## src/rtl/router_port_fifo_if.sv

```systemverilog
// Read/write handshake bundle between a port FIFO and the arbiters that fill and drain it.
interface router_port_fifo_if #(
  parameter int unsigned WIDTH  = 16,
  parameter int unsigned ADDR_W = 3
) ();
  logic              write;
  logic [WIDTH-1:0]  din;
  logic              read;
  logic [WIDTH-1:0]  dout;
  logic              empty;
  logic              almost_empty;
  logic              full;
  logic              almost_full;
  logic [ADDR_W:0]   count;
  logic              overflow;
  logic              underflow;

  // Arbiter side: issues write/read requests and watches the status flags.
  modport master (
    output write, din, read,
    input  dout, empty, almost_empty, full, almost_full, count, overflow, underflow
  );

  // FIFO side.
  modport slave (
    input  write, din, read,
    output dout, empty, almost_empty, full, almost_full, count, overflow, underflow
  );
endinterface

```

## src/rtl/router_port_fifo.sv

```systemverilog
// Input-port flit buffer: registered read data, count-derived status flags, and
// sticky overflow/underflow error bits.
module router_port_fifo #(
  parameter int unsigned WIDTH    = 16,
  parameter int unsigned DEPTH    = 8,
  parameter int unsigned ADDR_W   = 3,
  parameter int unsigned AF_LEVEL = 7,
  parameter int unsigned AE_LEVEL = 1
) (
  input  logic               clk,
  input  logic               reset,
  router_port_fifo_if.slave  bus
);

  logic [WIDTH-1:0]  mem [DEPTH];
  logic [ADDR_W-1:0] wptr;
  logic [ADDR_W-1:0] rptr;
  logic [ADDR_W:0]   cnt;
  logic [WIDTH-1:0]  doutQ;
  logic              ovfQ;
  logic              udfQ;
  logic              isFull;
  logic              isEmpty;
  logic              wrOk;
  logic              rdOk;

  // Full/empty come from the occupancy count, so pointer wrap needs no extra bit.
  assign isFull  = (cnt == (ADDR_W+1)'(DEPTH));
  assign isEmpty = (cnt == '0);
  assign wrOk    = bus.write & ~isFull;
  assign rdOk    = bus.read & ~isEmpty;

  always_ff @(posedge clk) begin
    if (!reset) begin
      wptr  <= '0;
      rptr  <= '0;
      cnt   <= '0;
      doutQ <= '0;
      ovfQ  <= 1'b0;
      udfQ  <= 1'b0;
    end else begin
      if (wrOk) wptr <= wptr + ADDR_W'(1);
      if (rdOk) rptr <= rptr + ADDR_W'(1);
      // Zero on idle cycles so a valid flit is never presented twice.
      doutQ <= rdOk ? mem[rptr] : '0;
      case ({wrOk, rdOk})
        2'b10:   cnt <= cnt + (ADDR_W+1)'(1);
        2'b01:   cnt <= cnt - (ADDR_W+1)'(1);
        default: cnt <= cnt;
      endcase
      if (bus.write && isFull)  ovfQ <= 1'b1;
      if (bus.read  && isEmpty) udfQ <= 1'b1;
    end
  end

  // Storage array carries no reset; only occupancy state is cleared.
  always_ff @(posedge clk) begin
    if (reset && wrOk) mem[wptr] <= bus.din;
  end

  assign bus.dout         = doutQ;
  assign bus.count        = cnt;
  assign bus.overflow     = ovfQ;
  assign bus.underflow    = udfQ;
  assign bus.empty        = isEmpty;
  assign bus.full         = isFull;
  assign bus.almost_empty = (cnt <= (ADDR_W+1)'(AE_LEVEL));
  assign bus.almost_full  = (cnt >= (ADDR_W+1)'(AF_LEVEL));

endmodule

```

## src/flat_wrapper.sv

```systemverilog
// flat-port wrapper written by rule: the top's interface ports become plain ports
module router_port_fifo_flat 
#(
  parameter int unsigned WIDTH    = 16,
  parameter int unsigned DEPTH    = 8,
  parameter int unsigned ADDR_W   = 3,
  parameter int unsigned AF_LEVEL = 7,
  parameter int unsigned AE_LEVEL = 1
)
  (clk, reset, bus_write, bus_din, bus_read, bus_dout, bus_empty, bus_almost_empty, bus_full, bus_almost_full, bus_count, bus_overflow, bus_underflow);
  router_port_fifo_if #(.WIDTH(WIDTH), .ADDR_W(ADDR_W)) bus_i ();
  input  logic clk;
  input  logic reset;
  input wire logic [$bits(bus_i.write)-1:0] bus_write;
  input wire logic [$bits(bus_i.din)-1:0] bus_din;
  input wire logic [$bits(bus_i.read)-1:0] bus_read;
  output wire logic [$bits(bus_i.dout)-1:0] bus_dout;
  output wire logic [$bits(bus_i.empty)-1:0] bus_empty;
  output wire logic [$bits(bus_i.almost_empty)-1:0] bus_almost_empty;
  output wire logic [$bits(bus_i.full)-1:0] bus_full;
  output wire logic [$bits(bus_i.almost_full)-1:0] bus_almost_full;
  output wire logic [$bits(bus_i.count)-1:0] bus_count;
  output wire logic [$bits(bus_i.overflow)-1:0] bus_overflow;
  output wire logic [$bits(bus_i.underflow)-1:0] bus_underflow;
  assign bus_i.write = bus_write;
  assign bus_i.din = bus_din;
  assign bus_i.read = bus_read;
  assign bus_dout = bus_i.dout;
  assign bus_empty = bus_i.empty;
  assign bus_almost_empty = bus_i.almost_empty;
  assign bus_full = bus_i.full;
  assign bus_almost_full = bus_i.almost_full;
  assign bus_count = bus_i.count;
  assign bus_overflow = bus_i.overflow;
  assign bus_underflow = bus_i.underflow;
  router_port_fifo #(.WIDTH(WIDTH), .DEPTH(DEPTH), .ADDR_W(ADDR_W), .AF_LEVEL(AF_LEVEL), .AE_LEVEL(AE_LEVEL)) u_core (.clk(clk), .reset(reset), .bus(bus_i));
endmodule
```

## config.mk

```make
export PLATFORM = asap7
export DESIGN_NAME = router_port_fifo_flat
export DESIGN_NICKNAME = d
export VERILOG_FILES = /design/src/rtl/router_port_fifo_if.sv /design/src/rtl/router_port_fifo.sv /design/src/flat_wrapper.sv
export SDC_FILE = /design/constraint.sdc
export NUM_CORES = 1
export LEC_CHECK = 0
export BUFFER_PORTS_ARGS = -buffer_cell BUFx2_ASAP7_75t_R
export CAP_MARGIN = 20
export CELL_PAD_IN_SITES_DETAIL_PLACEMENT = 1
export CELL_PAD_IN_SITES_GLOBAL_PLACEMENT = 1
export CORE_MARGIN = 1
export CORE_UTILIZATION = 44
export CORNER = TC
export DETAILED_ROUTE_END_ITERATION = 6
export PLACE_DENSITY = 0.84
export SYNTH_ARGS = -nofsm -noshare
export SYNTH_HDL_FRONTEND = slang
export SYNTH_SLANG_ARGS = --single-unit
```

## constraint.sdc

```tcl
# times in ps, capacitances in fF
create_clock -name clk -period 405 [get_ports clk]
set_input_delay 20.25 -clock clk [delete_from_list [all_inputs] [get_ports clk]]
set_output_delay 20.25 -clock clk [all_outputs]
set_load 2 [all_outputs]
```

## asap7_excerpts/config.mk

```make
# Some lines of asap7/config.mk
# A value set with ?= is a default, which the design's own settings replace.
export DONT_USE_CELLS          = *x1p*_ASAP7* *xp*_ASAP7*
export DONT_USE_CELLS          += SDF* ICG*
export IO_PLACER_H             ?= M4
export IO_PLACER_V             ?= M5
export PLACE_DENSITY ?= 0.60
export MIN_ROUTING_LAYER       ?= M2
export MIN_CLK_ROUTING_LAYER   ?= M4
export MAX_ROUTING_LAYER       ?= M7
```

## asap7_excerpts/tech.lef

```lef
# Some lines of asap7/lef/asap7_tech_1x_201209.lef
LAYER M2
  TYPE ROUTING ;
  DIRECTION HORIZONTAL ;
  WIDTH 0.018 ;
  PITCH 0.045 0.036 ;
END M2
LAYER M3
  TYPE ROUTING ;
  DIRECTION VERTICAL ;
  PITCH 0.036 ;
  WIDTH 0.018 ;
END M3
LAYER M4
  TYPE ROUTING ;
  DIRECTION HORIZONTAL ;
  PITCH 0.048 ;
  WIDTH 0.024 ;
END M4
LAYER M5
  TYPE ROUTING ;
  DIRECTION VERTICAL ;
  PITCH 0.048 ;
  WIDTH 0.024 ;
END M5
LAYER M6
  TYPE ROUTING ;
  DIRECTION HORIZONTAL ;
  PITCH 0.064 ;
  WIDTH 0.032 ;
END M6
LAYER M7
  TYPE ROUTING ;
  DIRECTION VERTICAL ;
  PITCH 0.064 ;
  WIDTH 0.032 ;
  TYPE ROUTING ;
  DIRECTION VERTICAL ;
END M7
# Some lines of asap7/lef/asap7sc7p5t_28_R_1x_220121a.lef
SITE asap7sc7p5t
  CLASS CORE ;
  SIZE 0.054 BY 0.270 ;
END asap7sc7p5t
```

## asap7_excerpts/setRC.tcl

```tcl
# Some lines of asap7/setRC.tcl
# Resistance in kohm and capacitance in fF, per um of wire. Final timing uses extracted values instead.
set_layer_rc -layer M2 -resistance 4.62311E-02 -capacitance 1.84542E-01
set_layer_rc -layer M3 -resistance 3.63251E-02 -capacitance 1.53955E-01
set_layer_rc -layer M4 -resistance 2.03083E-02 -capacitance 1.89434E-01
set_layer_rc -layer M5 -resistance 1.93005E-02 -capacitance 1.71593E-01
set_layer_rc -layer M6 -resistance 1.18619E-02 -capacitance 1.76146E-01
set_layer_rc -layer M7 -resistance 1.25311E-02 -capacitance 1.47030E-01
set_wire_rc -signal -resistance 3.23151E-02 -capacitance 1.73323E-01
set_wire_rc -clock -resistance 5.13971E-02 -capacitance 1.44549E-01
```

## asap7_excerpts/cells.lib

```liberty
/* Excerpt of the cell library that the flow read, with its values unchanged. It holds, for a
   selection of cell families, the type with the most total area after synthesis. It also covers
   part of the worst setup path after synthesis. Some of that path's arcs have their delay table,
   with only the index points near the path's slews and loads. Where several tables fit an arc's
   edges, the slowest sets its delay; tables that set no delay on this path are left out. Further
   tables are examples, with their first few index points only. Units and nominal conditions, the
   same in each file, are given once. Other cells, attributes and tables are omitted. */
/* asap7/lib/NLDM/asap7sc7p5t_AO_RVT_TT_nldm_211120.lib.gz */
library (asap7sc7p5t_AO_RVT_TT_nldm_211120) {
  delay_model : table_lookup;
  capacitive_load_unit (1,ff);
  leakage_power_unit : "1pW";
  time_unit : "1ps";
  voltage_unit : "1V";
  nom_temperature : 25;
  nom_voltage : 0.7;
  operating_conditions (PVT_0P7V_25C) {
    process : 1;
    temperature : 25;
    voltage : 0.7;
  }
  lu_table_template (delay_template_7x7_x1) {
    variable_1 : input_net_transition;
    variable_2 : total_output_net_capacitance;
  }
  power_lut_template (power_template_7x7_x1) {
    variable_1 : input_transition_time;
    variable_2 : total_output_net_capacitance;
  }
  cell (AO21x1_ASAP7_75t_R) {
    area : 0.08748;
    leakage_power () {
      value : 121.333;
    }
    pin (Y) {
      direction : output;
      function : "(A1 * A2) + (B)";
      max_capacitance : 46.08;
      timing () {
        related_pin : "B";
        timing_sense : positive_unate;
        timing_type : combinational;
        when : "(!A1 * A2)";
        cell_rise (delay_template_7x7_x1) {
          index_1 ("10, 20");
          index_2 ("0.72, 1.44");
          values ( \
            "15.5146, 18.6053", \
            "18.483, 21.5831" \
          );
        }
      }
      internal_power () {
        related_pin : "B";
        when : "(!A1 * !A2)";
        rise_power (power_template_7x7_x1) {
          index_1 ("5, 10");
          index_2 ("0.72, 1.44, 2.88");
          values ( \
            "0.101072, 0.105126, 0.108445", \
            "0.096912, 0.100737, 0.104178" \
          );
        }
      }
    }
    pin (A1) {
      direction : input;
      capacitance : 0.556025;
    }
    pin (A2) {
      direction : input;
      capacitance : 0.57002;
    }
    pin (B) {
      direction : input;
      capacitance : 0.570737;
    }
  }
}
/* asap7/lib/NLDM/asap7sc7p5t_INVBUF_RVT_TT_nldm_220122.lib.gz */
library (asap7sc7p5t_INVBUF_RVT_TT_nldm_211120) {
  lu_table_template (delay_template_7x7_x1) {
    variable_1 : input_net_transition;
    variable_2 : total_output_net_capacitance;
  }
  cell (BUFx3_ASAP7_75t_R) {
    area : 0.08748;
    pin (Y) {
      direction : output;
      function : "A";
      max_capacitance : 92.16;
      timing () {
        related_pin : "A";
        timing_sense : positive_unate;
        timing_type : combinational;
        cell_rise (delay_template_7x7_x1) {
          index_1 ("5, 10, 20");
          index_2 ("2.88, 5.76, 11.52, 23.04");
          values ( \
            "17.743, 21.9643, 29.8402, 45.2127", \
            "19.5031, 23.7218, 31.6066, 46.9681", \
            "22.7706, 26.961, 34.7612, 50.1283" \
          );
        }
      }
    }
    pin (A) {
      direction : input;
      capacitance : 0.62959;
    }
  }
}
/* asap7/lib/NLDM/asap7sc7p5t_OA_RVT_TT_nldm_211120.lib.gz */
library (asap7sc7p5t_OA_RVT_TT_nldm_211120) {
  lu_table_template (delay_template_7x7_x1) {
    variable_1 : input_net_transition;
    variable_2 : total_output_net_capacitance;
  }
  cell (OA211x2_ASAP7_75t_R) {
    area : 0.11664;
    leakage_power () {
      value : 158.446;
    }
    pin (Y) {
      direction : output;
      function : "(A1 * B * C) + (A2 * B * C)";
      max_capacitance : 92.16;
    }
    pin (A1) {
      direction : input;
      capacitance : 0.488092;
    }
    pin (A2) {
      direction : input;
      capacitance : 0.516908;
    }
    pin (B) {
      direction : input;
      capacitance : 0.393812;
    }
    pin (C) {
      direction : input;
      capacitance : 0.404454;
    }
  }
  cell (OA31x2_ASAP7_75t_R) {
    area : 0.2187;
    pin (Y) {
      direction : output;
      function : "(A1 * B1) + (A2 * B1) + (A3 * B1)";
      max_capacitance : 92.16;
      timing () {
        related_pin : "A3";
        timing_sense : positive_unate;
        timing_type : combinational;
        cell_rise (delay_template_7x7_x1) {
          index_1 ("10, 20, 40");
          index_2 ("1.44, 2.88");
          values ( \
            "26.418, 30.3392", \
            "29.3961, 33.2785", \
            "35.1633, 39.0822" \
          );
        }
      }
    }
    pin (A1) {
      direction : input;
      capacitance : 0.881756;
    }
    pin (A2) {
      direction : input;
      capacitance : 0.886317;
    }
    pin (A3) {
      direction : input;
      capacitance : 1.06364;
    }
    pin (B1) {
      direction : input;
      capacitance : 0.5018;
    }
  }
}
/* asap7/lib/NLDM/asap7sc7p5t_SEQ_RVT_TT_nldm_220123.lib */
library (asap7sc7p5t_SEQ_RVT_TT_nldm_220123) {
  lu_table_template (delay_template_7x7) {
    variable_1 : input_net_transition;
    variable_2 : total_output_net_capacitance;
  }
  power_lut_template (passive_power_template_7x1) {
    variable_1 : input_transition_time;
  }
  cell (DFFHQNx1_ASAP7_75t_R) {
    area : 0.2916;
    leakage_power () {
      value : 229.737;
    }
    pin (QN) {
      direction : output;
      function : "IQN";
      max_capacitance : 46.08;
      timing () {
        related_pin : "CLK";
        timing_sense : non_unate;
        timing_type : rising_edge;
        cell_fall (delay_template_7x7) {
          index_1 ("5, 10");
          index_2 ("2.88, 5.76");
          values ( \
            "58.9449, 71.3712", \
            "60.6831, 73.1098" \
          );
        }
      }
    }
    pin (CLK) {
      direction : input;
      capacitance : 0.474736;
      internal_power () {
        when : "(!D * !QN)";
        fall_power (passive_power_template_7x1) {
          index_1 ("5, 10, 20");
          values ( \
            "0.573837, 0.570405, 0.564506" \
          );
        }
      }
    }
    pin (D) {
      direction : input;
      capacitance : 0.558822;
    }
    ff (IQN,IQNN) {
      clocked_on : "CLK";
      next_state : "!D";
    }
  }
}
/* asap7/lib/NLDM/asap7sc7p5t_SIMPLE_RVT_TT_nldm_211120.lib.gz */
library (asap7sc7p5t_SIMPLE_RVT_TT_nldm_211120) {
  lu_table_template (delay_template_7x7_x1) {
    variable_1 : input_net_transition;
    variable_2 : total_output_net_capacitance;
  }
  cell (AND5x1_ASAP7_75t_R) {
    area : 0.11664;
    pin (Y) {
      direction : output;
      function : "(A * B * C * D * E)";
      max_capacitance : 368.64;
      timing () {
        related_pin : "D";
        timing_sense : positive_unate;
        timing_type : combinational;
        cell_rise (delay_template_7x7_x1) {
          index_1 ("20, 40, 80");
          index_2 ("5.76, 11.52, 23.04");
          values ( \
            "63.0427, 86.5839, 132.24", \
            "66.12, 89.6583, 135.326", \
            "71.088, 94.7693, 140.462" \
          );
        }
      }
    }
    pin (A) {
      direction : input;
      capacitance : 0.515454;
    }
    pin (B) {
      direction : input;
      capacitance : 0.467662;
    }
    pin (C) {
      direction : input;
      capacitance : 0.466734;
    }
    pin (D) {
      direction : input;
      capacitance : 0.468173;
    }
    pin (E) {
      direction : input;
      capacitance : 0.505024;
    }
  }
  cell (NAND2x1_ASAP7_75t_R) {
    area : 0.08748;
    pin (Y) {
      direction : output;
      function : "(!A) + (!B)";
      max_capacitance : 46.08;
      timing () {
        related_pin : "A";
        timing_sense : negative_unate;
        timing_type : combinational;
        cell_rise (delay_template_7x7_x1) {
          index_1 ("40, 80, 160");
          index_2 ("0.72, 1.44");
          values ( \
            "21.3315, 25.3203", \
            "29.1912, 34.8475", \
            "40.4332, 48.1528" \
          );
        }
      }
    }
    pin (A) {
      direction : input;
      capacitance : 0.990183;
    }
    pin (B) {
      direction : input;
      capacitance : 0.990331;
    }
  }
}
```

# ---- After elaboration in Yosys (flattened, before gate mapping)
# Memory sizes are Yosys's and may differ from the RTL's. A register that Yosys moved wholly into a read port is not among the register bits.
# Cells that the tools add are included.
dict set report word_totals {
  register_bits 12
  mem_bits_rw 128
  input_bits 20
  out_inout_bits 26
  wordCells 29
  memories 1
}
dict set report op_classes {
  add_sub_neg 4
  n_lt_le_gt_ge 2
  eq_ne 3
  mux 3
  bitwise 4
  n_reduce_logical 7
}
# name words word_bits read_ports rd_clocked_by_memory_dff wr line
set memory_table {}
lappend memory_table {u_core.mem 8 16 1 1 1 router_port_fifo.sv:15} ;# logic [WIDTH-1:0] mem [DEPTH];
# operator count
set ops {}
lappend ops {{4-bit case mux with 2 select lines} 1}
lappend ops {{3-bit by 1-bit adder with 3-bit output (second input constant)} 2}
lappend ops {{4-bit by 1-bit adder with 4-bit output (second input constant)} 1}
lappend ops {{4-bit == test (second input constant)} 1}
lappend ops {{4-bit by 3-bit greater-or-equal comparator with 1-bit output (second input constant)} 1}
lappend ops {{4-bit by 1-bit less-or-equal comparator with 1-bit output (second input constant)} 1}
lappend ops {{4-bit zero test} 1}
lappend ops {{4-bit by 1-bit subtractor with 4-bit output (second input constant)} 1}
lappend ops {{1-bit logical AND} 3}
lappend ops {{1-bit AND} 2}
lappend ops {{2-bit by 1-bit == test with 1-bit output (second input constant)} 1}
lappend ops {{2-bit == test (second input constant)} 1}
lappend ops {{1-bit two-way mux} 2}
lappend ops {{1-bit inverter} 2}
lappend ops {{2-bit AND reduction} 1}
lappend ops {{2-bit nonzero test} 1}
lappend ops {{1-bit zero test} 1}

# ---- Depth between registers and ports, before layout
dict set report logic_depth {
  word_depth 6
  depth_mapped 7
}

# ---- Least setup slack after synthesis
# OpenSTA, ideal clock, no wires.
dict set report synth_path {
  kind {flip-flop to flip-flop}
  startpoint {reg u_core.cnt[1], in the netlist u_core.bus.count[1]}
  endpoint {mem u_core.mem[5][3]}
  arrival_time_ps 236.2
  required_time_ps 385.0
  path_slack_ps 148.8
  stages_incl_launch_ff 7
  n_path_buf 2
  period_less_slack_ps 256.2
  path_cell_list {DFFHQNx1 -> NAND2x1 -> OA31x2 -> BUFx3 -> BUFx2 -> AND5x1 -> AO21x1}
}
dict set report synth_via {
  elab_chain_len 6
}
# item line
set synth_lines {}
lappend synth_lines {{from (decl)} router_port_fifo.sv:18} ;# logic [ADDR_W:0] cnt;
lappend synth_lines {{from (signal assigned)} router_port_fifo.sv:47} ;# 2'b10: cnt <= cnt + (ADDR_W+1)'(1);
lappend synth_lines {{from (signal assigned)} router_port_fifo.sv:48} ;# 2'b01: cnt <= cnt - (ADDR_W+1)'(1);
lappend synth_lines {{from (signal assigned)} router_port_fifo.sv:49} ;# default: cnt <= cnt;
lappend synth_lines {{4-bit == test} router_port_fifo.sv:28} ;# assign isFull = (cnt == (ADDR_W+1)'(DEPTH));
lappend synth_lines {{1-bit inverter} router_port_fifo.sv:30} ;# assign wrOk = bus.write & ~isFull;
lappend synth_lines {{1-bit AND} router_port_fifo.sv:30}
lappend synth_lines {{1-bit logical AND} router_port_fifo.sv:58} ;# if (reset && wrOk) mem[wptr] <= bus.din;
lappend synth_lines {{1-bit two-way mux} router_port_fifo.sv:58}
lappend synth_lines {{1-bit two-way mux (implied by the code)} router_port_fifo.sv:58}
lappend synth_lines {{to (decl)} router_port_fifo.sv:15}
# Every way passes these cells.

# ---- Worst setup path in the final report
dict set report layout_path {
  startpoint {reg u_core.cnt[2], in the netlist u_core.bus.count[2]}
  endpoint {mem u_core.mem[3][3]}
}
# The elaborated chain is that of the path after synthesis.

# ---- Cells and area after synthesis, for the excerpt's cell types
# lib_cell count total_area_um2
set synth_cells_by_type {}
lappend synth_cells_by_type {DFFHQNx1 156 45.490}
lappend synth_cells_by_type {AO21x1 94 8.223}
lappend synth_cells_by_type {OA211x2 66 7.698}
lappend synth_cells_by_type {AND5x1 64 7.465}
lappend synth_cells_by_type {NAND2x1 68 5.949}
lappend synth_cells_by_type {BUFx3 16 1.400}
lappend synth_cells_by_type {OA31x2 1 0.219}
lappend synth_cells_by_type {{other types (23)} 441 33.621}
lappend synth_cells_by_type {{all cells} 906 110.064}

# ---- Cell delays on the worst setup path before layout
# OpenSTA, ideal clock, no wires.
dict set report synth_path_start {
  kind {flip-flop to flip-flop}
  launch_clock_arrival_ps 0.0
}
# lib_cell pins edges input_slew_ps load_fF cell_delay_ps
set synth_arcs {}
lappend synth_arcs {DFFHQNx1 {CLK -> QN} {rise -> fall} 0.0 5.23 67.3}
lappend synth_arcs {NAND2x1 {A -> Y} {fall -> rise} 49.8 1.06 25.4}
lappend synth_arcs {OA31x2 {A3 -> Y} {rise -> rise} 25.8 1.16 30.3}
lappend synth_arcs {BUFx3 {A -> Y} {rise -> rise} 12.4 5.82 24.6}
lappend synth_arcs {BUFx2 {A -> Y} {rise -> rise} 21.2 4.68 29.6}
lappend synth_arcs {AND5x1 {D -> Y} {rise -> rise} 24.4 0.56 42.5}
lappend synth_arcs {AO21x1 {B -> Y} {rise -> rise} 15.5 0.56 16.4}
dict set report synth_path_end {
  arrival_time_ps 236.2
  required_time_ps 385.0
  path_slack_ps 148.8
}

==> impl_metrics.ini <==
[layout]
share_of_final_layout_standard_cells_stronger_than_drive_strength_1 = 0.2853
multi_input_combinational_cell_area_um2 = 50.29
final_area_um2 = 120.1
flow.area_growth_from_synthesis_pct = 9.075
final_net_count = 957
layout.core_utilization = 0.4862
antennaDiodeCount = 0
fin_cells = 1066
ff_latch_area_um2 = 45.52
nFillCells = 1672

[pwr]
ir_worst_vdd_uv = 3101
post-layout-total-power_mw = 1.317
leakage_nw = 110.1
powerDensity_mw_per_mm2 = 10970

[detailed_routing]
detail_route.wirelength_mm = 2.704
avgViaCountPerCell = 8.003
drcViolationCount = 0
vias = 8531
wl_m3_mm = 1.375
drt-pass1-iter-count = 4
wl_m2_mm = 1.039
route.antenna.remaining_nets = 0
m4WireLength_um = 249
wire_per_inst_um = 2.537
route.top_layer_used = M5
drtIter0Drc = 203

[sta]
fin_tns_setup_ps = 0
finalCriticalPeriod_ps = 363.5
fin_skew_ps = 5.638
timing.final.max_slew_violations = 0
finalHoldViolCount = 0
finalSetupViolations = 0
postLayoutSetupSlackWorst_ps = 41.51
timing.max_slew.rel_slack = 0.2881
worst_hold_slack_ps = 0.3254
maximum_clock_frequency_ghz = 2.751
tightestPinTransition_ps = 227.8
finalCritPeriodShare = 0.8975
rsz_0062_raised_after_global_routing = no

[clock_tree]
cts-buffers-inserted = 17
tritoncts = built
clock_latency_ps = 85
ctsRootBufferMaster = BUFx4_ASAP7_75t_R
clk_pin_slew_worst_paths_ps = 17
tritoncts_num_sinks = 156
h-tree-depth = 4
clk_path_buf_depth = 2

[worst_setup_path]
worstReg2RegEnd = u_core.mem[3][3]
reg2reg_slack_ps = 42
worst_setup_path_start_kind = register
worst_ep_required_time_ps = 476
path_class = reg2reg
worst_r2r_startpoint = u_core.bus.count[2]
critical_path_arrival_ps = 434
r2r.worst_path.cells = 5
crit_fanout = 131
end_kind = register

[global_route]
all_layer_gr_usage = 0.1027
grt_pass1_vias = 8034
globalRouteOverflowTotal = 0
grt_pass1_wl_mm = 4.196
grt_start_max_net_pins = 132

[floorplanning]
height_of_the_die_um = 17.82
core_area_um2 = 246.9
initial_utilization = 0.4457
dieWidth_um = 17.82
die_footprint_um2 = 317.4
design.portCount = 46
rows = 58

[synthesis]
seq_cells_post_synth = 156
yosys.area.top_type_share = 0.4133
synth-seq-area-share = 0.4133
netlist.top_cell.by_area = DFFHQNx1_ASAP7_75t_R
syn_area_per_cell_um2 = 0.1215
synth_area_leaders = DFFHQNx1_ASAP7_75t_R (41%), AO21x1_ASAP7_75t_R (7.5%), OA211x2_ASAP7_75t_R (7.0%)
post_synthesis_cell_type_count = 30
yosysWarningCount = 1
synth.cell_area_um2 = 110.1
postSynthCellCount = 906
synth.net_count = 926

[hold_path]
hold_path_depth = 4
timing.hold.worst.class = in2reg
hold_path_startpoint = bus_din[5]
hold_path_end = u_core.mem[1][5]

[placed_design]
place_congestion = 0.5269
buffer_ports.inserted = 45
pre_cts_slack_ps = 91.04
place.detailed.instances = 988
dp_hpwl_mm = 1.438
dpl-instance-area_um2 = 110.8

[run]
maxCapViolCount = 0

[outcome]
status = complete, no violations
[routing by layer]
layer  vias up  track usage
M6           0            0
M2        4753       0.2404
M7           -            0
M5           0      0.01844
M4          49      0.02089
M3         494       0.2171
M1        3235            -
[worst max path at each step]
stage	from	end	slack, ps
after floorplan	u_core.bus.count[1]	u_core.mem[5][3]	149
after global placement	u_core.bus.count[2]	u_core.mem[5][8]	100
after detailed placement	u_core.bus.count[2]	u_core.mem[7][8]	91
after CTS	u_core.bus.count[2]	u_core.mem[1][14]	92
after global routing	u_core.bus.count[2]	u_core.mem[5][6]	76
final	u_core.bus.count[2]	u_core.mem[3][3]	42
[state kept, by name, indices dropped and copies added (netlist names)]
signal	cells
u_core.bus.overflow	1
u_core.bus.dout	16
u_core.mem	128
u_core.bus.count	4
u_core.wptr	3
u_core.bus.underflow	1
u_core.rptr	3
[cells in the final DEF, fill, tap and decap left out, drive strengths merged]
| cell | instances |
|---|---|
| OAI21 | 5 |
| AND5 | 64 |
| BUF | 129 |
| AND4 | 66 |
| OA31 | 1 |
| OR4 | 6 |
| AO21 | 134 |
| XNOR2 | 2 |
| OR3 | 37 |
| DFFHQN | 156 |
| OR2 | 3 |
| OA211 | 66 |
| NOR2 | 1 |
| AND2 | 13 |
| NAND2 | 68 |
| OA21 | 1 |
| AND3 | 26 |
| OR5 | 5 |
| INV | 163 |
| AOI21 | 1 |
| CKINVDC | 1 |
| AO31 | 2 |
[cells in the mapped netlist, drive strengths merged]
| cell type | n |
|---|---|
| AND4 | 66 |
| AND5 | 64 |
| AOI21 | 1 |
| AND2 | 13 |
| INV | 159 |
| NAND2 | 68 |
| OR4 | 6 |
| OR3 | 37 |
| DFFHQN | 156 |
| OR2 | 3 |
| OAI21 | 5 |
| OA31 | 1 |
| BUF | 90 |
| XNOR2 | 2 |
| AO21 | 134 |
| AO31 | 2 |
| OA211 | 66 |
| OR5 | 5 |
| OA21 | 1 |
| NOR2 | 1 |
| AND3 | 26 |
[logic make-up (layout without fill, tap and decap cells)]
logic type,count (synthesis),in the layout,synth area share
xor+xnor,2,2,0.002914
compound gates,210,210,0.1953
flops,156,156,0.4133
simple gates,289,289,0.2587
buf+inv,249,293,0.1298
[timing repair]
action                    in CTS  in global routing
hold endpoints to repair     136                  7
setup buffers                  0                  0
hold buffers                  42                  4
gates resized for setup        0                  0
[worst max-delay path, stage by stage, from the launching register on]
cell and delay [ps]:
DFFHQNx1_ASAP7_75t_R 81, NAND2x1_ASAP7_75t_R 28, OA31x2_ASAP7_75t_R 45, BUFx10_ASAP7_75t_R 46, AND5x1_ASAP7_75t_R 61, AO21x1_ASAP7_75t_R 18
[where the power goes]
group / internal (mW) / switching (mW)
registers: 0.567 / 0.0351
logic: 0.128 / 0.131
clock network: 0.274 / 0.181
total: 0.969 / 0.348
[area by class of cell]
class	count	area share
clock buffer	27	0.04421
clock inverter	5	0.005344
inverter	159	0.05854
multi-input combinational	501	0.4189
sequential	156	0.3792
tap	116	0.02818
timing repair buffer	102	0.06570
Note: power is estimated with default switching activity, not from simulation.
